This run uses the IHP SG13G2 PDK with a modified .lib file. The gates' delay, capacitance and power values were changed, so the results differ from those of the original IHP SG13G2. The other PDK files (.lef, .gds, wire RC) are unchanged.

==> src/rtl/pet_pkg.sv <==
// pet_pkg: shared definitions for the pet statistics engine.
//   - ASCII command codes delivered by the UART/button decoder
//   - stat index assignments
//   - AWAKE/SLEEPING state encoding
package pet_pkg;

    localparam logic [7:0] CMD_IDLE  = 8'h00;
    localparam logic [7:0] CMD_EAT   = 8'h65;  // 'e'
    localparam logic [7:0] CMD_PLAY  = 8'h70;  // 'p'
    localparam logic [7:0] CMD_BATH  = 8'h62;  // 'b'
    localparam logic [7:0] CMD_SLEEP = 8'h73;  // 's'
    localparam logic [7:0] CMD_TALK  = 8'h74;  // 't'
    localparam logic [7:0] CMD_WAKE  = 8'h77;  // 'w'

    localparam int IDX_HUNGER  = 0;
    localparam int IDX_HAPPY   = 1;
    localparam int IDX_HYGIENE = 2;
    localparam int IDX_ENERGY  = 3;
    localparam int IDX_SOCIAL  = 4;

    typedef enum logic {
        AWAKE    = 1'b0,
        SLEEPING = 1'b1
    } state_t;

endpackage

==> src/rtl/pet_stats_engine_stat_counter.sv <==
// stat_counter: one saturating need counter.
// Ports:
//   clk, reset  clock, async active-high reset (clears value)
//   inc, dec    step requests for this cycle; both together cancel out
//   value       current counter value, held in [0, STAT_MAX]
//   at_max      value == STAT_MAX
module stat_counter #(
    parameter int STAT_W   = 5,
    parameter int STAT_MAX = 15
) (
    input  logic              clk,
    input  logic              reset,
    input  logic              inc,
    input  logic              dec,
    output logic [STAT_W-1:0] value,
    output logic              at_max
);

    localparam logic [STAT_W-1:0] MAX_V = STAT_W'(STAT_MAX);

    always_ff @(posedge clk or posedge reset) begin
        if (reset) begin
            value <= '0;
        end else if (inc && !dec && value < MAX_V) begin
            value <= value + STAT_W'(1);
        end else if (dec && !inc && value != '0) begin
            value <= value - STAT_W'(1);
        end
    end

    assign at_max = (value == MAX_V);

endmodule

==> src/rtl/pet_stats_engine.sv <==
// pet_stats_engine: NUM_STATS saturating need counters for the pet.
// Counters rise at random on each tick, fall on accepted care commands, and the
// energy counter drains every second tick while the pet sleeps.
// Ports:
//   clk, reset     system clock, async active-high reset
//   cmd            ASCII command, 8'h00 = idle / key released
//   random         LFSR value, low SEL_W bits pick the stat that decays this tick
//   stats          packed counters, stat i at [i*STAT_W +: STAT_W]
//   tick           one-cycle pulse per tick period
//   second         toggles on every tick (animation phase)
//   is_sleeping    sleep FSM is in SLEEPING
//   critical       some stat is at STAT_MAX
//   critical_mask  per-stat at-max flags
//   cmd_ack        one-cycle pulse after a command is accepted
module pet_stats_engine
    import pet_pkg::*;
#(
    parameter int NUM_STATS  = 5,
    parameter int STAT_W     = 5,
    parameter int STAT_MAX   = 15,
    parameter int TICK_DIV   = 27000000,
    parameter int SEL_W      = 3,
    parameter int ENERGY_IDX = 3
) (
    input  logic                        clk,
    input  logic                        reset,
    input  logic [7:0]                  cmd,
    input  logic [7:0]                  random,
    output logic [NUM_STATS*STAT_W-1:0] stats,
    output logic                        tick,
    output logic                        second,
    output logic                        is_sleeping,
    output logic                        critical,
    output logic [NUM_STATS-1:0]        critical_mask,
    output logic                        cmd_ack
);

    localparam int              CNT_W    = (TICK_DIV > 1) ? $clog2(TICK_DIV) : 1;
    localparam logic [CNT_W-1:0] CNT_LAST = CNT_W'(TICK_DIV - 1);

    logic [CNT_W-1:0]     count;
    logic                 tick_now;
    logic [SEL_W-1:0]     sel;
    logic [NUM_STATS-1:0] inc;
    logic [NUM_STATS-1:0] dec;
    logic                 known_cmd;
    logic                 accept;
    logic                 drain;
    logic                 drained;
    logic                 armed;
    int                   cmd_idx;
    state_t               state;
    logic [STAT_W-1:0]    energy;
    logic                 unused_random;

    // Tick divider. Stat updates happen on the same edge that raises tick,
    // so the tick pulse is visible together with its effect on stats.
    assign tick_now = (count == CNT_LAST);

    always_ff @(posedge clk or posedge reset) begin
        if (reset) begin
            count  <= '0;
            tick   <= 1'b0;
            second <= 1'b0;
        end else begin
            count  <= tick_now ? '0 : count + CNT_W'(1);
            tick   <= tick_now;
            second <= second ^ tick_now;
        end
    end

    assign sel           = random[SEL_W-1:0];
    assign unused_random = ^random;
    assign energy        = stats[ENERGY_IDX*STAT_W +: STAT_W];

    // Drain uses second before its toggle: every other tick while asleep.
    assign drain = tick_now && (state == SLEEPING) && second;

    assign known_cmd = (cmd == CMD_EAT)  || (cmd == CMD_PLAY) || (cmd == CMD_BATH) ||
                       (cmd == CMD_TALK) || (cmd == CMD_SLEEP);
    assign accept    = armed && (state == AWAKE) && !critical && known_cmd;

    always_comb begin
        cmd_idx = -1;
        case (cmd)
            CMD_EAT:  cmd_idx = IDX_HUNGER;
            CMD_PLAY: cmd_idx = IDX_HAPPY;
            CMD_BATH: cmd_idx = IDX_HYGIENE;
            CMD_TALK: cmd_idx = IDX_SOCIAL;
            default:  cmd_idx = -1;
        endcase
        inc = '0;
        dec = '0;
        // Indices outside 0..NUM_STATS-1 simply match nothing.
        for (int i = 0; i < NUM_STATS; i++) begin
            inc[i] = tick_now && (int'(sel) == i);
            dec[i] = (accept && cmd_idx == i) || (drain && i == ENERGY_IDX);
        end
    end

    for (genvar g = 0; g < NUM_STATS; g++) begin : g_stat
        stat_counter #(
            .STAT_W   (STAT_W),
            .STAT_MAX (STAT_MAX)
        ) u_stat (
            .clk    (clk),
            .reset  (reset),
            .inc    (inc[g]),
            .dec    (dec[g]),
            .value  (stats[g*STAT_W +: STAT_W]),
            .at_max (critical_mask[g])
        );
    end

    assign critical = |critical_mask;

    // Arming: a key must be released (cmd==0) before the next accept, so a
    // held key acts once. drained remembers a drain so the wake check sees
    // the post-drain energy value.
    always_ff @(posedge clk or posedge reset) begin
        if (reset) begin
            state   <= AWAKE;
            armed   <= 1'b1;
            cmd_ack <= 1'b0;
            drained <= 1'b0;
        end else begin
            cmd_ack <= accept;
            drained <= drain;
            if (cmd == CMD_IDLE)
                armed <= 1'b1;
            else if (accept)
                armed <= 1'b0;
            case (state)
                AWAKE: begin
                    if (accept && cmd == CMD_SLEEP)
                        state <= SLEEPING;
                end
                SLEEPING: begin
                    if (cmd == CMD_WAKE || critical || (drained && energy == '0))
                        state <= AWAKE;
                end
                default: state <= AWAKE;
            endcase
        end
    end

    assign is_sleeping = (state == SLEEPING);

endmodule

==> config.mk <==
export PLATFORM = ihp-sg13g2
export DESIGN_NAME = pet_stats_engine
export DESIGN_NICKNAME = d
export VERILOG_FILES = /design/src/rtl/pet_pkg.sv /design/src/rtl/pet_stats_engine_stat_counter.sv /design/src/rtl/pet_stats_engine.sv
export SDC_FILE = /design/constraint.sdc
export NUM_CORES = 1
export LEC_CHECK = 0
export BUFFER_PORTS_ARGS = -buffer_cell sg13g2_buf_2
export CAP_MARGIN = 20
export CORE_ASPECT_RATIO = 1.25
export CORE_UTILIZATION = 54
export DETAILED_ROUTE_END_ITERATION = 12
export LIB_FILES = /design/modified/sg13g2_stdcell_typ_1p20V_25C.lib
export PLACE_DENSITY = 0.88
export SYNTH_ARGS = -nofsm -noshare
export SYNTH_HDL_FRONTEND = slang
export SYNTH_SLANG_ARGS = --single-unit
==> constraint.sdc <==
create_clock -name clk -period 1.8 [get_ports clk]
set_input_delay 0.09 -clock clk [delete_from_list [all_inputs] [get_ports clk]]
set_output_delay 0.09 -clock clk [all_outputs]
set_load 0.01 [all_outputs]
==> ihp-sg13g2_excerpts/config.mk <==
# From ihp-sg13g2/config.mk (excerpt)
# The design's config.mk overrides what is set with ?=.
export DONT_USE_CELLS += \
sg13g2_lgcp_1 \
sg13g2_sighold \
sg13g2_slgcp_1 \
sg13g2_dfrbp_2
export IO_PLACER_V ?= Metal2
export IO_PLACER_H ?= Metal3
export MIN_ROUTING_LAYER    ?= Metal2
export MAX_ROUTING_LAYER    ?= Metal5
==> ihp-sg13g2_excerpts/tech.lef <==
# From ihp-sg13g2/lef/sg13g2_tech.lef (excerpt)
LAYER Metal1
  TYPE ROUTING ;
  DIRECTION HORIZONTAL ;
  PITCH 0.42 ;
  WIDTH 0.16 ;
END Metal1
LAYER Metal2
  TYPE ROUTING ;
  DIRECTION VERTICAL ;
  PITCH 0.48 ;
  WIDTH 0.20 ;
END Metal2
LAYER Metal3
  TYPE ROUTING ;
  DIRECTION HORIZONTAL ;
  PITCH 0.42 ;
  WIDTH 0.20 ;
END Metal3
LAYER Metal4
  TYPE ROUTING ;
  DIRECTION VERTICAL ;
  PITCH 0.48 ;
  WIDTH 0.20 ;
END Metal4
LAYER Metal5
  TYPE ROUTING ;
  DIRECTION HORIZONTAL ;
  PITCH 0.42 ;
  WIDTH 0.20 ;
END Metal5
# From ihp-sg13g2/lef/sg13g2_stdcell.lef (excerpt)
SITE CoreSite
  CLASS CORE ;
  SIZE 0.48 BY 3.78 ;
END CoreSite
==> ihp-sg13g2_excerpts/setRC.tcl <==
# From ihp-sg13g2/setRC.tcl (excerpt)
# kohm/um and pF/um, for estimates until the routed wires are extracted.
set_layer_rc -layer Metal2 -resistance 2.53519E-03 -capacitance 1.69121E-04
set_layer_rc -layer Metal3 -resistance 1.54329E-03 -capacitance 1.82832E-04
set_layer_rc -layer Metal4 -resistance 6.31424E-04 -capacitance 1.66454E-04
set_layer_rc -layer Metal5 -resistance 6.84051E-04 -capacitance 8.57431E-05
set_wire_rc -signal -resistance 2.07259E-03 -capacitance 1.73072E-04
set_wire_rc -clock -resistance 2.48603E-03 -capacitance 1.44812E-04
==> ihp-sg13g2_excerpts/modified/cells.lib <==
/* modified .lib: these are not the original PDK's values */
/* An excerpt, not the whole library; the values are the modified ones that the flow read. It holds,
   for a selection of cell families, the type with the most instances after synthesis of the first
   run. It also covers part of the worst setup path after synthesis of the first run. Some of that
   path's arcs have their delay table, with only the index points near the path's slews and loads.
   Of an arc's conditions, only those that set its delay on the path are kept. The other tables are
   samples, cut to their first index points. Everything else is left out. */
/* /design/modified/sg13g2_stdcell_typ_1p20V_25C.lib (modified) */
library (sg13g2_stdcell_typ_1p20V_25C) {
  delay_model : table_lookup;
  capacitive_load_unit (1,pf);
  leakage_power_unit : "1pW";
  time_unit : "1ns";
  voltage_unit : "1V";
  nom_voltage : 1.2;
  power_lut_template (POWER_7x7ds1) {
    variable_1 : input_transition_time;
    variable_2 : total_output_net_capacitance;
  }
  lu_table_template (TIMING_DELAY_7x7ds1) {
    variable_1 : input_net_transition;
    variable_2 : total_output_net_capacitance;
  }
  power_lut_template (passive_POWER_7x1ds1) {
    variable_1 : input_transition_time;
  }
  cell (sg13g2_a22oi_1) {
    area : 10.8486;
    cell_leakage_power : 190.245;
    pin (Y) {
      direction : "output";
      function : "!((A1*A2)+(B1*B2))";
      timing () {
        related_pin : "A1";
        timing_sense : negative_unate;
        timing_type : combinational;
        cell_rise (TIMING_DELAY_7x7ds1) {
          index_1 ("0.0186, 0.0966");
          index_2 ("0.001, 0.0234");
          values ( \
            "0.0540753, 0.18555", \
            "0.082028, 0.218856" \
          );
        }
      }
    }
    pin (A1) {
      direction : "input";
      capacitance : 0.0030105;
      rise_capacitance : 0.00298815;
      fall_capacitance : 0.00303285;
    }
    pin (A2) {
      direction : "input";
      capacitance : 0.00300282;
      rise_capacitance : 0.00305265;
      fall_capacitance : 0.002953;
    }
    pin (B1) {
      direction : "input";
      capacitance : 0.00294673;
      rise_capacitance : 0.0030798;
      fall_capacitance : 0.00281368;
    }
    pin (B2) {
      direction : "input";
      capacitance : 0.00292493;
      rise_capacitance : 0.00298643;
      fall_capacitance : 0.00286344;
    }
  }
  cell (sg13g2_and2_1) {
    area : 9.072;
    cell_leakage_power : 163.756;
    pin (X) {
      direction : "output";
      function : "(A*B)";
    }
    pin (A) {
      direction : "input";
      capacitance : 0.00233916;
      rise_capacitance : 0.00234082;
      fall_capacitance : 0.00233748;
    }
    pin (B) {
      direction : "input";
      capacitance : 0.00233323;
      rise_capacitance : 0.00238234;
      fall_capacitance : 0.00228412;
    }
  }
  cell (sg13g2_and4_1) {
    area : 14.5152;
    pin (X) {
      direction : "output";
      function : "(A*B*C*D)";
      timing () {
        related_pin : "D";
        timing_sense : positive_unate;
        timing_type : combinational;
        cell_fall (TIMING_DELAY_7x7ds1) {
          index_1 ("0.0186, 0.0966");
          index_2 ("0.001, 0.0234, 0.039");
          values ( \
            "0.0951463, 0.17044, 0.215329", \
            "0.145439, 0.221353, 0.266267" \
          );
        }
      }
    }
    pin (A) {
      direction : "input";
      capacitance : 0.00218019;
      rise_capacitance : 0.00216789;
      fall_capacitance : 0.00219249;
    }
    pin (B) {
      direction : "input";
      capacitance : 0.00229613;
      rise_capacitance : 0.00232784;
      fall_capacitance : 0.00226441;
    }
    pin (C) {
      direction : "input";
      capacitance : 0.00229189;
      rise_capacitance : 0.00233217;
      fall_capacitance : 0.00225162;
    }
    pin (D) {
      direction : "input";
      capacitance : 0.00229922;
      rise_capacitance : 0.00234818;
      fall_capacitance : 0.00225025;
    }
  }
  cell (sg13g2_buf_1) {
    area : 7.2576;
    cell_leakage_power : 195.261;
    pin (X) {
      direction : "output";
      function : "A";
      timing () {
        related_pin : "A";
        timing_sense : positive_unate;
        timing_type : combinational;
        cell_fall (TIMING_DELAY_7x7ds1) {
          index_1 ("0.0186, 0.0966");
          index_2 ("0.001, 0.0234");
          values ( \
            "0.0548062, 0.112207", \
            "0.0889006, 0.147821" \
          );
        }
      }
    }
    pin (A) {
      direction : "input";
      capacitance : 0.00172018;
      rise_capacitance : 0.00174247;
      fall_capacitance : 0.00169788;
    }
  }
  cell (sg13g2_dfrbpq_1) {
    area : 48.9888;
    cell_leakage_power : 939.349;
    pin (Q) {
      direction : "output";
      function : "IQ";
      timing () {
        related_pin : "CLK";
        timing_sense : non_unate;
        timing_type : rising_edge;
        cell_fall (TIMING_DELAY_7x7ds1) {
          index_1 ("0.0186, 0.0966, 0.174");
          index_2 ("0.001, 0.0234, 0.039");
          values ( \
            "0.174342, 0.236303, 0.275416", \
            "0.21684, 0.278944, 0.318211", \
            "0.24541, 0.307481, 0.346705" \
          );
        }
      }
    }
    pin (CLK) {
      direction : "input";
      capacitance : 0.00254811;
      rise_capacitance : 0.0027318;
      fall_capacitance : 0.00233379;
      internal_power () {
        rise_power (passive_POWER_7x1ds1) {
          index_1 ("0.0186, 0.0966, 0.174");
          values ( \
            "0.0196633, 0.0189757, 0.0190227" \
          );
        }
      }
    }
    pin (D) {
      direction : "input";
      capacitance : 0.00130605;
      rise_capacitance : 0.00129677;
      fall_capacitance : 0.00131534;
    }
    pin (RESET_B) {
      direction : "input";
      capacitance : 0.00467973;
      rise_capacitance : 0.00468886;
      fall_capacitance : 0.00467211;
    }
    ff (IQ,IQN) {
      clear : "RESET_B'";
      clocked_on : "CLK";
      next_state : "D";
    }
  }
  cell (sg13g2_inv_1) {
    area : 5.4432;
    cell_leakage_power : 76.8639;
    pin (Y) {
      direction : "output";
      function : "!(A)";
      timing () {
        related_pin : "A";
        timing_sense : negative_unate;
        timing_type : combinational;
        cell_rise (TIMING_DELAY_7x7ds1) {
          index_1 ("0.0186, 0.0966");
          index_2 ("0.001, 0.0234");
          values ( \
            "0.0230325, 0.0950845", \
            "0.0446134, 0.142664" \
          );
        }
      }
    }
    pin (A) {
      direction : "input";
      capacitance : 0.00252336;
      rise_capacitance : 0.0025689;
      fall_capacitance : 0.00247782;
    }
  }
  cell (sg13g2_mux2_1) {
    area : 18.144;
    cell_leakage_power : 379.362;
    pin (X) {
      direction : "output";
      function : "(!S*A0)+(S*A1)";
      timing () {
        related_pin : "S";
        timing_sense : negative_unate;
        timing_type : combinational;
        when : "(A0 * !A1)";
        cell_fall (TIMING_DELAY_7x7ds1) {
          index_1 ("0.0966, 0.174");
          index_2 ("0.001, 0.0234");
          values ( \
            "0.230469, 0.318916", \
            "0.258976, 0.347265" \
          );
        }
      }
    }
    pin (A0) {
      direction : "input";
      capacitance : 0.00258591;
      rise_capacitance : 0.0026254;
      fall_capacitance : 0.00254641;
    }
    pin (A1) {
      direction : "input";
      capacitance : 0.00268269;
      rise_capacitance : 0.00272202;
      fall_capacitance : 0.00264336;
    }
    pin (S) {
      direction : "input";
      capacitance : 0.00469679;
      rise_capacitance : 0.00473983;
      fall_capacitance : 0.00465375;
    }
  }
  cell (sg13g2_nand2_1) {
    area : 7.2576;
    cell_leakage_power : 81.2456;
    pin (Y) {
      direction : "output";
      function : "!(A*B)";
      timing () {
        related_pin : "A";
        timing_sense : negative_unate;
        timing_type : combinational;
        cell_rise (TIMING_DELAY_7x7ds1) {
          index_1 ("0.0186, 0.0966");
          index_2 ("0.001, 0.0234");
          values ( \
            "0.0231724, 0.0885975", \
            "0.0445797, 0.132103" \
          );
        }
      }
    }
    pin (A) {
      direction : "input";
      capacitance : 0.00230874;
      rise_capacitance : 0.00234211;
      fall_capacitance : 0.00227538;
    }
    pin (B) {
      direction : "input";
      capacitance : 0.0023825;
      rise_capacitance : 0.00247682;
      fall_capacitance : 0.00228816;
    }
  }
  cell (sg13g2_nor2_1) {
    area : 7.2576;
    cell_leakage_power : 154.238;
    pin (Y) {
      direction : "output";
      function : "!(A+B)";
      internal_power () {
        related_pin : "B";
        rise_power (POWER_7x7ds1) {
          index_1 ("0.0186, 0.0966");
          index_2 ("0.001, 0.0234, 0.039");
          values ( \
            "0.00257644, 0.00305833, 0.00306122", \
            "0.00248022, 0.00276618, 0.00280715" \
          );
        }
      }
    }
    pin (A) {
      direction : "input";
      capacitance : 0.00282783;
      rise_capacitance : 0.00280133;
      fall_capacitance : 0.00285434;
    }
    pin (B) {
      direction : "input";
      capacitance : 0.00271473;
      rise_capacitance : 0.00278328;
      fall_capacitance : 0.00264617;
    }
  }
  cell (sg13g2_nor4_2) {
    area : 21.7728;
    pin (Y) {
      direction : "output";
      function : "!(A+B+C+D)";
      timing () {
        related_pin : "C";
        timing_sense : negative_unate;
        timing_type : combinational;
        cell_rise (TIMING_DELAY_7x7ds1) {
          index_1 ("0.0186, 0.0966");
          index_2 ("0.001, 0.0468, 0.078");
          values ( \
            "0.0960641, 0.384831, 0.578495", \
            "0.120923, 0.41226, 0.60651" \
          );
        }
      }
    }
    pin (A) {
      direction : "input";
      capacitance : 0.00535576;
      rise_capacitance : 0.00529389;
      fall_capacitance : 0.00541762;
    }
    pin (B) {
      direction : "input";
      capacitance : 0.00531696;
      rise_capacitance : 0.00530082;
      fall_capacitance : 0.00533309;
    }
    pin (C) {
      direction : "input";
      capacitance : 0.00527502;
      rise_capacitance : 0.00530114;
      fall_capacitance : 0.00524889;
    }
    pin (D) {
      direction : "input";
      capacitance : 0.00514659;
      rise_capacitance : 0.00531837;
      fall_capacitance : 0.00497481;
    }
  }
  cell (sg13g2_o21ai_1) {
    area : 9.072;
    cell_leakage_power : 125.374;
    pin (Y) {
      direction : "output";
      function : "!((A1+A2)*B1)";
      timing () {
        related_pin : "A1";
        timing_sense : negative_unate;
        timing_type : combinational;
        cell_rise (TIMING_DELAY_7x7ds1) {
          index_1 ("0.0186, 0.0966");
          index_2 ("0.001, 0.0234");
          values ( \
            "0.0929097, 0.310842", \
            "0.132534, 0.355884" \
          );
        }
      }
    }
    pin (A1) {
      direction : "input";
      capacitance : 0.00246123;
      rise_capacitance : 0.00252885;
      fall_capacitance : 0.00239361;
    }
    pin (A2) {
      direction : "input";
      capacitance : 0.00243864;
      rise_capacitance : 0.0025751;
      fall_capacitance : 0.00230217;
    }
    pin (B1) {
      direction : "input";
      capacitance : 0.00234303;
      rise_capacitance : 0.00240872;
      fall_capacitance : 0.00227734;
    }
  }
  cell (sg13g2_or2_1) {
    area : 9.072;
    cell_leakage_power : 117.193;
    pin (X) {
      direction : "output";
      function : "(A+B)";
    }
    pin (A) {
      direction : "input";
      capacitance : 0.00212313;
      rise_capacitance : 0.002115;
      fall_capacitance : 0.00213124;
    }
    pin (B) {
      direction : "input";
      capacitance : 0.00197552;
      rise_capacitance : 0.00202011;
      fall_capacitance : 0.00193093;
    }
  }
  cell (sg13g2_or4_1) {
    area : 14.5152;
    pin (X) {
      direction : "output";
      function : "(A+B+C+D)";
      timing () {
        related_pin : "D";
        timing_sense : positive_unate;
        timing_type : combinational;
        cell_fall (TIMING_DELAY_7x7ds1) {
          index_1 ("0.0186, 0.0966, 0.174");
          index_2 ("0.001, 0.0234, 0.039");
          values ( \
            "0.150567, 0.24336, 0.288188", \
            "0.178236, 0.271408, 0.31583", \
            "0.203886, 0.297485, 0.342233" \
          );
        }
      }
    }
    pin (A) {
      direction : "input";
      capacitance : 0.00222555;
      rise_capacitance : 0.00223688;
      fall_capacitance : 0.00221422;
    }
    pin (B) {
      direction : "input";
      capacitance : 0.00214755;
      rise_capacitance : 0.00217774;
      fall_capacitance : 0.00211737;
    }
    pin (C) {
      direction : "input";
      capacitance : 0.00211938;
      rise_capacitance : 0.00216322;
      fall_capacitance : 0.00207554;
    }
    pin (D) {
      direction : "input";
      capacitance : 0.00204877;
      rise_capacitance : 0.00213845;
      fall_capacitance : 0.00195909;
    }
  }
  cell (sg13g2_xnor2_1) {
    area : 14.5152;
    cell_leakage_power : 305.784;
    pin (Y) {
      direction : "output";
      function : "!(A^B)";
      timing () {
        related_pin : "A";
        timing_sense : non_unate;
        timing_type : combinational;
        cell_rise (TIMING_DELAY_7x7ds1) {
          index_1 ("0.0186, 0.0966, 0.174");
          index_2 ("0.001, 0.0234");
          values ( \
            "0.0620116, 0.212513", \
            "0.0934091, 0.249185", \
            "0.112914, 0.280858" \
          );
        }
      }
      internal_power () {
        related_pin : "B";
        rise_power (POWER_7x7ds1) {
          index_1 ("0.0186, 0.0966");
          index_2 ("0.001, 0.0234, 0.039");
          values ( \
            "0.0107388, 0.0106942, 0.0104505", \
            "0.0102836, 0.0104964, 0.0104447" \
          );
        }
      }
    }
    pin (A) {
      direction : "input";
      capacitance : 0.004385;
      rise_capacitance : 0.00441088;
      fall_capacitance : 0.00435911;
    }
    pin (B) {
      direction : "input";
      capacitance : 0.00396888;
      rise_capacitance : 0.0039855;
      fall_capacitance : 0.00395227;
    }
  }
}
# results with the modified .lib
# Word level (Yosys, flattened, before mapping)
# Index checks and enable logic that the tools add are counted.
# word_totals
reg_bits,56
in_bits,18
elab_cells,138
# classes
n_bitwise,2
n_addsub,11
reduce_logical,71
n_lt_le_gt_ge,5
muxes,17
eq_ne,20
# op_table
operator,count
$pmux 32 s4,1
$eq 32x3->1 const B,2
$mux 5,10
$eq 8x7->1 const B,6
$logic_and 1x1->1,37
$eq 32x2->1 const B,1
$eq 32x4->1 const B,1
$logic_not 32->1,1
$add 25x1->25 const B,1
$add 5x1->5 const B,5
$eq 25x25->1 const B,1
$eq 5x4->1 const B,5
$lt 5x4->1 const B,5
$mux 25,1
$reduce_bool 5->1,5
$sub 5x1->5 const B,5
$reduce_bool 2->1,6
$logic_not 1->1,11
$eq 3x3->1 const B,3
$logic_not 8->1,1
$logic_or 1x1->1,7
$logic_not 5->1,1
$reduce_or 5->1,1
$mux 1,4
5 further kinds,5

# Logic depth before layout (Yosys ltp)
# Gate-level depths: netlist of the first run.
# logic_depth
ltp_word,12
mapped_depth,9
depth_no_buf,8

# Hierarchy
# From an unflattened synthesis of the first run, not the netlist that was laid out.
# unflattened
hier_cells,384
area_unflattened_um2,6027.4
# modules_own_cells
module,area_per_inst_um2,instances,cells_per_inst,seq_area_each_um2
pet_stats_engine,3169.7,1,194,1518.7
stat_counter,571.5,5,38,244.9

# Worst setup path before layout of the first run
# Ideal clock, no wire load.
# synth_path
path_kind,register to register
start,reg g_stat[1].u_stat.value[1]
end,reg g_stat[2].u_stat.value[3]
period_less_slack_ps,1629
t_required_ps,1667
path_slack_ps,171
path_buffers,2
stages_incl_launch_ff,10
setup_ps,133
t_arrival_ps,1496
cell_sequence,dfrbpq_1 -> and2_1 -> and4_1 -> buf_1 -> or4_1 -> or4_1 -> buf_1 -> nor4_2 -> mux2_1 -> nand2_1
# synth_via
elab_chain_len,10
elab_cells_between_ends,13
# synth_lines
element,line,source
"start, declared",pet_stats_engine_stat_counter.sv:15,"output logic [STAT_W-1:0] value,"
"start signal, assigned",pet_stats_engine_stat_counter.sv:25,value <= value + STAT_W'(1);
"start signal, assigned",pet_stats_engine_stat_counter.sv:27,value <= value - STAT_W'(1);
$eq 5x4->1 *,pet_stats_engine_stat_counter.sv:31,assign at_max = (value == MAX_V);
named net g_stat[1].u_stat.at_max,pet_stats_engine_stat_counter.sv:16,output logic at_max
$reduce_or 5->1 *,pet_stats_engine.sv:115,assign critical = |critical_mask;
$logic_not 1->1 *,pet_stats_engine.sv:81,assign accept = armed && (state == AWAKE) && !critical && known_cmd;
$logic_and 1x1->1 * (2 in series),pet_stats_engine.sv:81,
$logic_and 1x1->1 *,pet_stats_engine.sv:97,dec[i] = (accept && cmd_idx == i) || (drain && i == ENERGY_IDX);
$logic_not 1->1,pet_stats_engine_stat_counter.sv:24,end else if (inc && !dec && value < MAX_V) begin
$logic_and 1x1->1 (2 in series),pet_stats_engine_stat_counter.sv:24,
$mux 5 or $reduce_bool 2->1 (tied branches),-,
"end signal, assigned",pet_stats_engine_stat_counter.sv:25,
"end signal, assigned",pet_stats_engine_stat_counter.sv:27,
"end, declared",pet_stats_engine_stat_counter.sv:15,
# Mark *: on every way through the listed nets, which the timed path passes. The rest lies on a longest branch.
# A chain may end at the register's enable or synchronous reset.

# Worst setup path in the final report of the first run
# layout_path
start,reg g_stat[4].u_stat.value[0]
end,reg g_stat[2].u_stat.value[1]
# layout_via
elab_chain_len,10
elab_cells_between_ends,13
# layout_lines
element,line
"start, declared",pet_stats_engine_stat_counter.sv:15
"start signal, assigned",pet_stats_engine_stat_counter.sv:25
"start signal, assigned",pet_stats_engine_stat_counter.sv:27
$eq 5x4->1 *,pet_stats_engine_stat_counter.sv:31
$reduce_or 5->1 *,pet_stats_engine.sv:115
$logic_not 1->1 *,pet_stats_engine.sv:81
$logic_and 1x1->1 * (2 in series),pet_stats_engine.sv:81
$logic_and 1x1->1 *,pet_stats_engine.sv:97
$logic_not 1->1,pet_stats_engine_stat_counter.sv:24
$logic_and 1x1->1 (2 in series),pet_stats_engine_stat_counter.sv:24
$mux 5 or $reduce_bool 2->1 (tied branches),-
# Every way passes the cells marked *; elsewhere a longest branch is shown, timed or not.

# The excerpt's cells in the synthesized netlist of the first run
# synth_cells_by_type
cell,count,total_area_um2
dfrbpq_1,56,2743.4
nor2_1,42,304.8
xnor2_1,23,333.8
inv_1,21,114.3
nand2_1,19,137.9
buf_1,15,108.9
and2_1,12,108.9
o21ai_1,12,108.9
a22oi_1,9,97.6
and4_1,7,101.6
or2_1,7,63.5
or4_1,3,43.5
nor4_2,2,43.5
mux2_1,2,36.3
types not in the excerpt (13),113,1232.0
total,343,5578.9

# Cell delays on the worst setup path before layout of the first run
# Ideal clock, no wire load.
# synth_path_start
path_kind,register to register
launch_clock_arrival_ns,0.0000
# synth_arcs
cell,pins,edge_in_out,in_slew_ns,fanout,output_load_pF,arc_delay_ns,t_out_ns
dfrbpq_1,CLK -> Q,rise -> fall,0.0000,5,0.0215,0.2209,0.2209
and2_1,B -> X,fall -> fall,0.0828,3,0.0075,0.1358,0.3567
and4_1,D -> X,fall -> fall,0.0450,1,0.0017,0.1145,0.4712
buf_1,A -> X,fall -> fall,0.0265,5,0.0117,0.0857,0.5569
or4_1,D -> X,fall -> fall,0.0475,3,0.0070,0.1859,0.7428
or4_1,B -> X,fall -> fall,0.0588,1,0.0017,0.2116,0.9543
buf_1,A -> X,fall -> fall,0.0406,6,0.0172,0.1064,1.0607
nor4_2,C -> Y,fall -> rise,0.0646,2,0.0077,0.1535,1.2142
mux2_1,S -> X,rise -> fall,0.1363,1,0.0023,0.2501,1.4643
nand2_1,A -> Y,fall -> rise,0.0455,1,0.0013,0.0315,1.4958
# synth_capture
t_arrival_ns,1.4958
t_required_ns,1.6671
path_slack_ns,0.1713

# results with the modified .lib
==> flow_metrics.tcl, run 1 <==
set metrics [dict create \
    cts-buffers-inserted 9 \
    cts-htree-levels 3 \
    start_util_pct 56.40 \
    p_per_area_nw_per_um2 548.3 \
    wl_metal3_mm 4.178 \
    synth.area.top_cells "dfrbpq_1 (49%), xnor2_1 (6.0%), nor2_1 (5.5%)" \
    numPortBuffers 47 \
    grt-ovfl-total 0 \
    syn_inst 343 \
    hp-start "cmd[2]" \
    wl_metal4_um 550 \
    tightest_slew_ns 0.2813 \
    die_area_sq_um 18720 \
    ios 53 \
    setup_viol 0 \
    yosysSeqAreaShare_pct 49.17 \
    status "completed" \
    drive_gt1_share_pct 16.75 \
    root_buffer "buf_4" \
    via_count 2717 \
    yosys.area.top_type_share_pct 49.17 \
    synth_cell_types 27 \
    postSynthNetCount 361 \
    clkTransAtPathRegs_ns 0.05 \
    worstSetupStartpointType "flop" \
    grt_usage_pct 7.864 \
    synth.largest_area_cell "dfrbpq_1" \
    synth_seq_cells 56 \
    syn-mean-instance-area_sq_um 16.27 \
    grt_max_degree 9 \
    place_area_sq_um 6136 \
    fin_hold_ws_ns 0.06532 \
    clock_latency_ns 0.24 \
    rows 29 \
    firstDrtPassIters 4 \
    drt-metal2-wl_mm 5.885 \
    final-seq-area_sq_um 2743 \
    wirelength_mm 10.61 \
    grt_antenna_before_repair 0 \
    core_area_sq_um 9892 \
    end_kind "flop" \
    hold_viol 0 \
    die_height_um 148.6 \
    drt-initial-drc-count 174 \
    ys.flop_type "dfrbpq_1" \
    vdd_drop_max_v 0.005156 \
    drc 0 \
    hold_path_class "in -> reg" \
    critical_path_class "reg -> reg" \
    slew_viol_final 0 \
    cts_tree "done" \
    cts_hold_buffers 0 \
    antenna_left 0 \
    r2r_start "g_stat[4].u_stat.value[0]" \
    startpoint "g_stat[4].u_stat.value[0]" \
    diodes 0 \
    fin_nets 444 \
    clock_sinks 56 \
    drv_fanout 0 \
    viasPerCell 6.408 \
    grt_pass1_vias 2643 \
    fmax_mhz 584.5 \
    nWellTaps 0 \
    routabilityCongestion 0.5731 \
    multi_input_area_sq_um 2694 \
    fin_worst_skew_ns 0.005603 \
    wl_per_cell_um 25.03 \
    maxCapViolations 0 \
    cp.arrival_ns 1.81 \
    clockBufferDepth 2 \
    final_area_sq_um 6403 \
    grt_pass1_wl_mm 16.52 \
    rsz0062_at_grt "true" \
    dpl.hpwl_mm 8.225 \
    areaGrowthSynthToFinish_pct 14.76 \
    final_common_cell "dfrbpq_1" \
    worst-path-max-fanout 6 \
    maxSlewHeadroom_pct 88.78 \
    period_needed_ns 1.711 \
    worstPathRequired_ns 1.90 \
    yosys_warnings 1 \
    die_x_um 125.9 \
    p_leak_nw 329.8 \
    fillers 495 \
    synth_area_sq_um 5579 \
    layout_common_cells "dfrbpq_1 (56), buf_2 (49), nor2_1 (41), buf_1 (38), xnor2_1 (23)" \
    timing.final.crit_share_pct 95.05 \
]
[per-stage QoR]
step	std cells	TNS (ns)	util [%]	power, mW	setup slack, ns
4_1_cts	419	0	63.52	3.517	0.04779
2_1_floorplan	343	0	-	3.070	0.1713
3_5_place_dp	408	0	62.03	3.106	0.008565
3_3_place_gp	408	0	62.03	3.102	0.1262
5_1_grt	424	-0.04084	64.73	3.571	-0.01583
6_report	424	0	64.73	3.511	0.08905
[logic make-up (layout without fill, tap and decap cells)]
| family | after synthesis | in the layout | synth area share [%] |
|---|---|---|---|
| flip-flops | 56 | 56 | 49.17 |
| multiplexers | 2 | 2 | 0.6504 |
| buffers and inverters | 36 | 117 | 4.000 |
| XOR/XNOR | 39 | 39 | 10.15 |
| AND/OR/NAND/NOR | 179 | 179 | 30.60 |
| AO/OA/AOI/OAI | 31 | 31 | 5.425 |
[synth_stat cells (all sizes together) (9+ instances only)]
| cell | instances |
|---|---|
| a21oi | 9 |
| buf | 15 |
| nand2 | 19 |
| nand3 | 14 |
| and2 | 12 |
| inv | 21 |
| xor2 | 16 |
| nand4 | 14 |
| o21ai | 12 |
| nor2 | 43 |
| a22oi | 9 |
| xnor2 | 23 |
| nor4 | 16 |
| dfrbpq | 56 |
| nor3 | 17 |
[metal layers]
| metal | part of all wire (%) | vias to the layer above | GRT usage, % |
|---|---|---|---|
| Metal1 | - | 1392 | - |
| Metal2 | 55 | 1228 | 21.60 |
| Metal3 | 39 | 97 | 11.11 |
| Metal4 | 5.2 | 0 | 0.1021 |
| Metal5 | 0 | - | 0 |
[registers in the layout, summed over array words and instances, names as in the netlist]
register and flops:
armed 1, cmd_ack 1, count 25, drained 1, g_stat.u_stat.value 25, is_sleeping 1, second 1, tick 1
[area by class of cell]
type,instances,share of cell area (%)
Sequential cell,56,42.84
Timing Repair Buffer,87,11.25
Multi-Input combinational cell,251,42.08
Inverter,21,1.785
Clock buffer,9,2.040
[where the power goes]
| group | internal, mW | switching (mW) |
|---|---|---|
| sequential | 2.97 | 0.00646 |
| clock | 0.208 | 0.237 |
| combinational | 0.0399 | 0.0517 |
| total | 3.21 | 0.296 |
[critical path, stage by stage (launching register included)]
cell and delay (ns):
dfrbpq_1 0.25, and2_1 0.14, and3_1 0.17, or4_1 0.27, or4_1 0.25, buf_1 0.11
or2_1 0.14, or3_1 0.16, a22oi_1 0.08
[path summary, 6_finish.rpt]
path                                             end  slack, ns  depth (start not counted)
setup reg to reg           g_stat[2].u_stat.value[1]       0.09                          8
hold reg to reg                             count[5]       0.32                          1
max in group asynchronous                   count[1]       1.03                          4
setup / recovery           g_stat[2].u_stat.value[1]       0.09                          8
min in group asynchronous                  count[12]       0.23                          2
hold / removal                           is_sleeping       0.07                          2
[timing repair]
item	4_1_cts	5_1_grt
gates cloned	0	0
endpoints found under the setup margin	1	16
pin swaps	1	5
setup buffers	2	5
gates resized for setup	0	10
No activity file was read; power rests on OpenSTA's default activity.
==> run 2: changes to the inputs <==
==> constraint.sdc (replaced) <==
create_clock -name clk -period 1.8 [get_ports clk]
set_input_delay 0.27 -clock clk [delete_from_list [all_inputs] [get_ports clk]]
set_output_delay 0.27 -clock clk [all_outputs]
set_load 0.01 [all_outputs]
# results with the modified .lib
==> run 2 against run 1 <==
  * Via count is 0.44% lower
  * Flip-flop and latch count stayed put
  * Cell area hardly changed
  * Critical path depth is 1 lower
  * Combinational power is 2.6% higher
  * Fmax is 1.5% lower
  * Setup slack worse by 0.026 ns
  * Wire length is 1.3% lower
  * Register-to-register slack worse by 0.03 ns
  * Global-route usage hardly changed
  * Core utilization hardly changed
  * Critical path type unchanged
  * Highest routed layer unchanged
==> flow_metrics.tcl, run 2 (synthesized netlist as in run 1, its figures left out) <==
set metrics [dict create \
    status "completed" \
    maxSlewHeadroom_pct 87.27 \
    r2r_slack_ns 0.06 \
    fillers 499 \
    via_count 2705 \
    grt_usage_pct 7.859 \
    drc 0 \
    slew_viol_final 0 \
    clock_sinks 56 \
    vdd_drop_max_v 0.008782 \
    startpoint "g_stat[4].u_stat.value[1]" \
    cts-buffers-inserted 9 \
    die_area_sq_um 18720 \
    ios 53 \
    crit_end "g_stat[2].u_stat.value[3]" \
    rows 29 \
    r2r_start "g_stat[4].u_stat.value[1]" \
    final_common_cell "dfrbpq_1" \
    fin_worst_skew_ns 0.005249 \
    diodes 0 \
    grt_max_degree 9 \
    clockBufferDepth 2 \
    period_needed_ns 1.737 \
    end_kind "flop" \
    grt_pass1_vias 2658 \
    reg.largest.list "count x25, g_stat.u_stat.value x25" \
    worst-path-max-fanout 5 \
    hold_path_class "in -> reg" \
    fin_nets 445 \
    fmax_mhz 575.7 \
    start_util_pct 56.40 \
    wirelength_mm 10.48 \
    wl_per_cell_um 24.65 \
    drive_gt1_share_pct 16.71 \
    clkTransAtPathRegs_ns 0.05 \
    layout.cells.non_filler 425 \
    worstSetupStartpointType "flop" \
    cp.arrival_ns 1.85 \
    tightest_slew_ns 0.3191 \
    viasPerCell 6.365 \
    fin_hold_ws_ns 0.2454 \
    core_area_sq_um 9892 \
    hold_viol 0 \
    cts_tree "done" \
    numPortBuffers 47 \
    setup_viol 0 \
    critical_path_class "reg -> reg" \
    die_x_um 125.9 \
    timing.final.crit_share_pct 96.50 \
    hp-start "cmd[2]" \
    worstPathRequired_ns 1.91 \
    rr_worst_depth 7 \
    placed_cells 410 \
    antenna_left 0 \
    root_buffer "buf_4" \
    layout_common_cells "dfrbpq_1 (56), buf_2 (49), nor2_1 (41), buf_1 (39), xnor2_1 (23)" \
    routabilityCongestion 0.5731 \
    dpl.hpwl_mm 8.146 \
    r2r_end "g_stat[2].u_stat.value[3]" \
    maxCapViolations 0 \
    nWellTaps 0 \
    grt_antenna_before_repair 0 \
    die_height_um 148.6 \
    clock_latency_ns 0.24 \
    areaGrowthSynthToFinish_pct 14.70 \
    cts-htree-levels 3 \
    grt-ovfl-total 0 \
    p_leak_nw 329.4 \
    drv_fanout 0 \
    grt_pass1_wl_mm 16.50 \
    drt-initial-drc-count 253 \
    firstDrtPassIters 4 \
    p_per_area_nw_per_um2 548.9 \
]
[run 2: changes by cell type in the layout (fill, tap and decap cells not counted)]
cell	before	now
and3_1	7	6
and3_2	0	1
buf_1	38	39
nor4_1	9	10
nor4_2	7	6
[run 2: stage by stage]
step                      util [%]  total power [mW]  setup slack [ns]   TNS, ns  area [sq um]
final                        64.69             3.513           0.06308         0          6399
after floorplan                  -             3.070            0.1713         0          5579
after global routing         64.69             3.574          -0.03172  -0.08322          6399
after CTS                    63.66             3.520           0.02504         0          6298
after detailed placement     62.18             3.108          -0.03189  -0.03189          6151
after global placement       62.18             3.103           0.09715         0          6151
[run 2: worst min path at each step]
stage,to,slack (ns),depth (start not counted)
after global routing,armed,0.24,3
after detailed placement,count[5],0.31,1
after CTS,is_sleeping,0.24,2
after floorplan,count[5],0.28,1
after global placement,count[5],0.30,1
final,is_sleeping,0.25,2
[run 2: timing repair]
action	CTS	global route
hold buffers	0	0
pin swaps	1	3
endpoints found under the setup margin	1	15
gates resized for setup	0	11
setup buffers	2	4
[run 2: final cells by class]
type                            instances  area [sq um]  share of cell area (%)
Sequential cell                        56          2743                   42.87
Inverter                               21         114.3                   1.786
Timing Repair Buffer                   88         727.6                   11.37
Multi-Input combinational cell        251          2684                   41.93
Clock buffer                            9         130.6                   2.041
[run 2: routing by layer]
metal | up-vias | wire (um) | track usage [%]
Metal3 | 91 | 4166 | 11.01
Metal2 | 1222 | 5909 | 21.80
Metal4 | 0 | 400 | 0
Metal5 | - | 0 | 0
Metal1 | 1392 | - | -
[run 2: power by group]
group | internal, mW | switching (mW) | total (mW)
logic | 0.0403 | 0.0538 | 0.0941
clock network | 0.208 | 0.237 | 0.446
registers | 2.97 | 0.00582 | 2.97
total | 3.22 | 0.297 | 3.51
[run 2: critical path, cell delays in order, from the launching register on]
cell and delay (ns):
dfrbpq_1 0.24, and2_1 0.15, and3_2 0.17, or4_1 0.26, or4_1 0.27, nor4_2 0.22, mux2_1 0.27, nand2_1 0.04
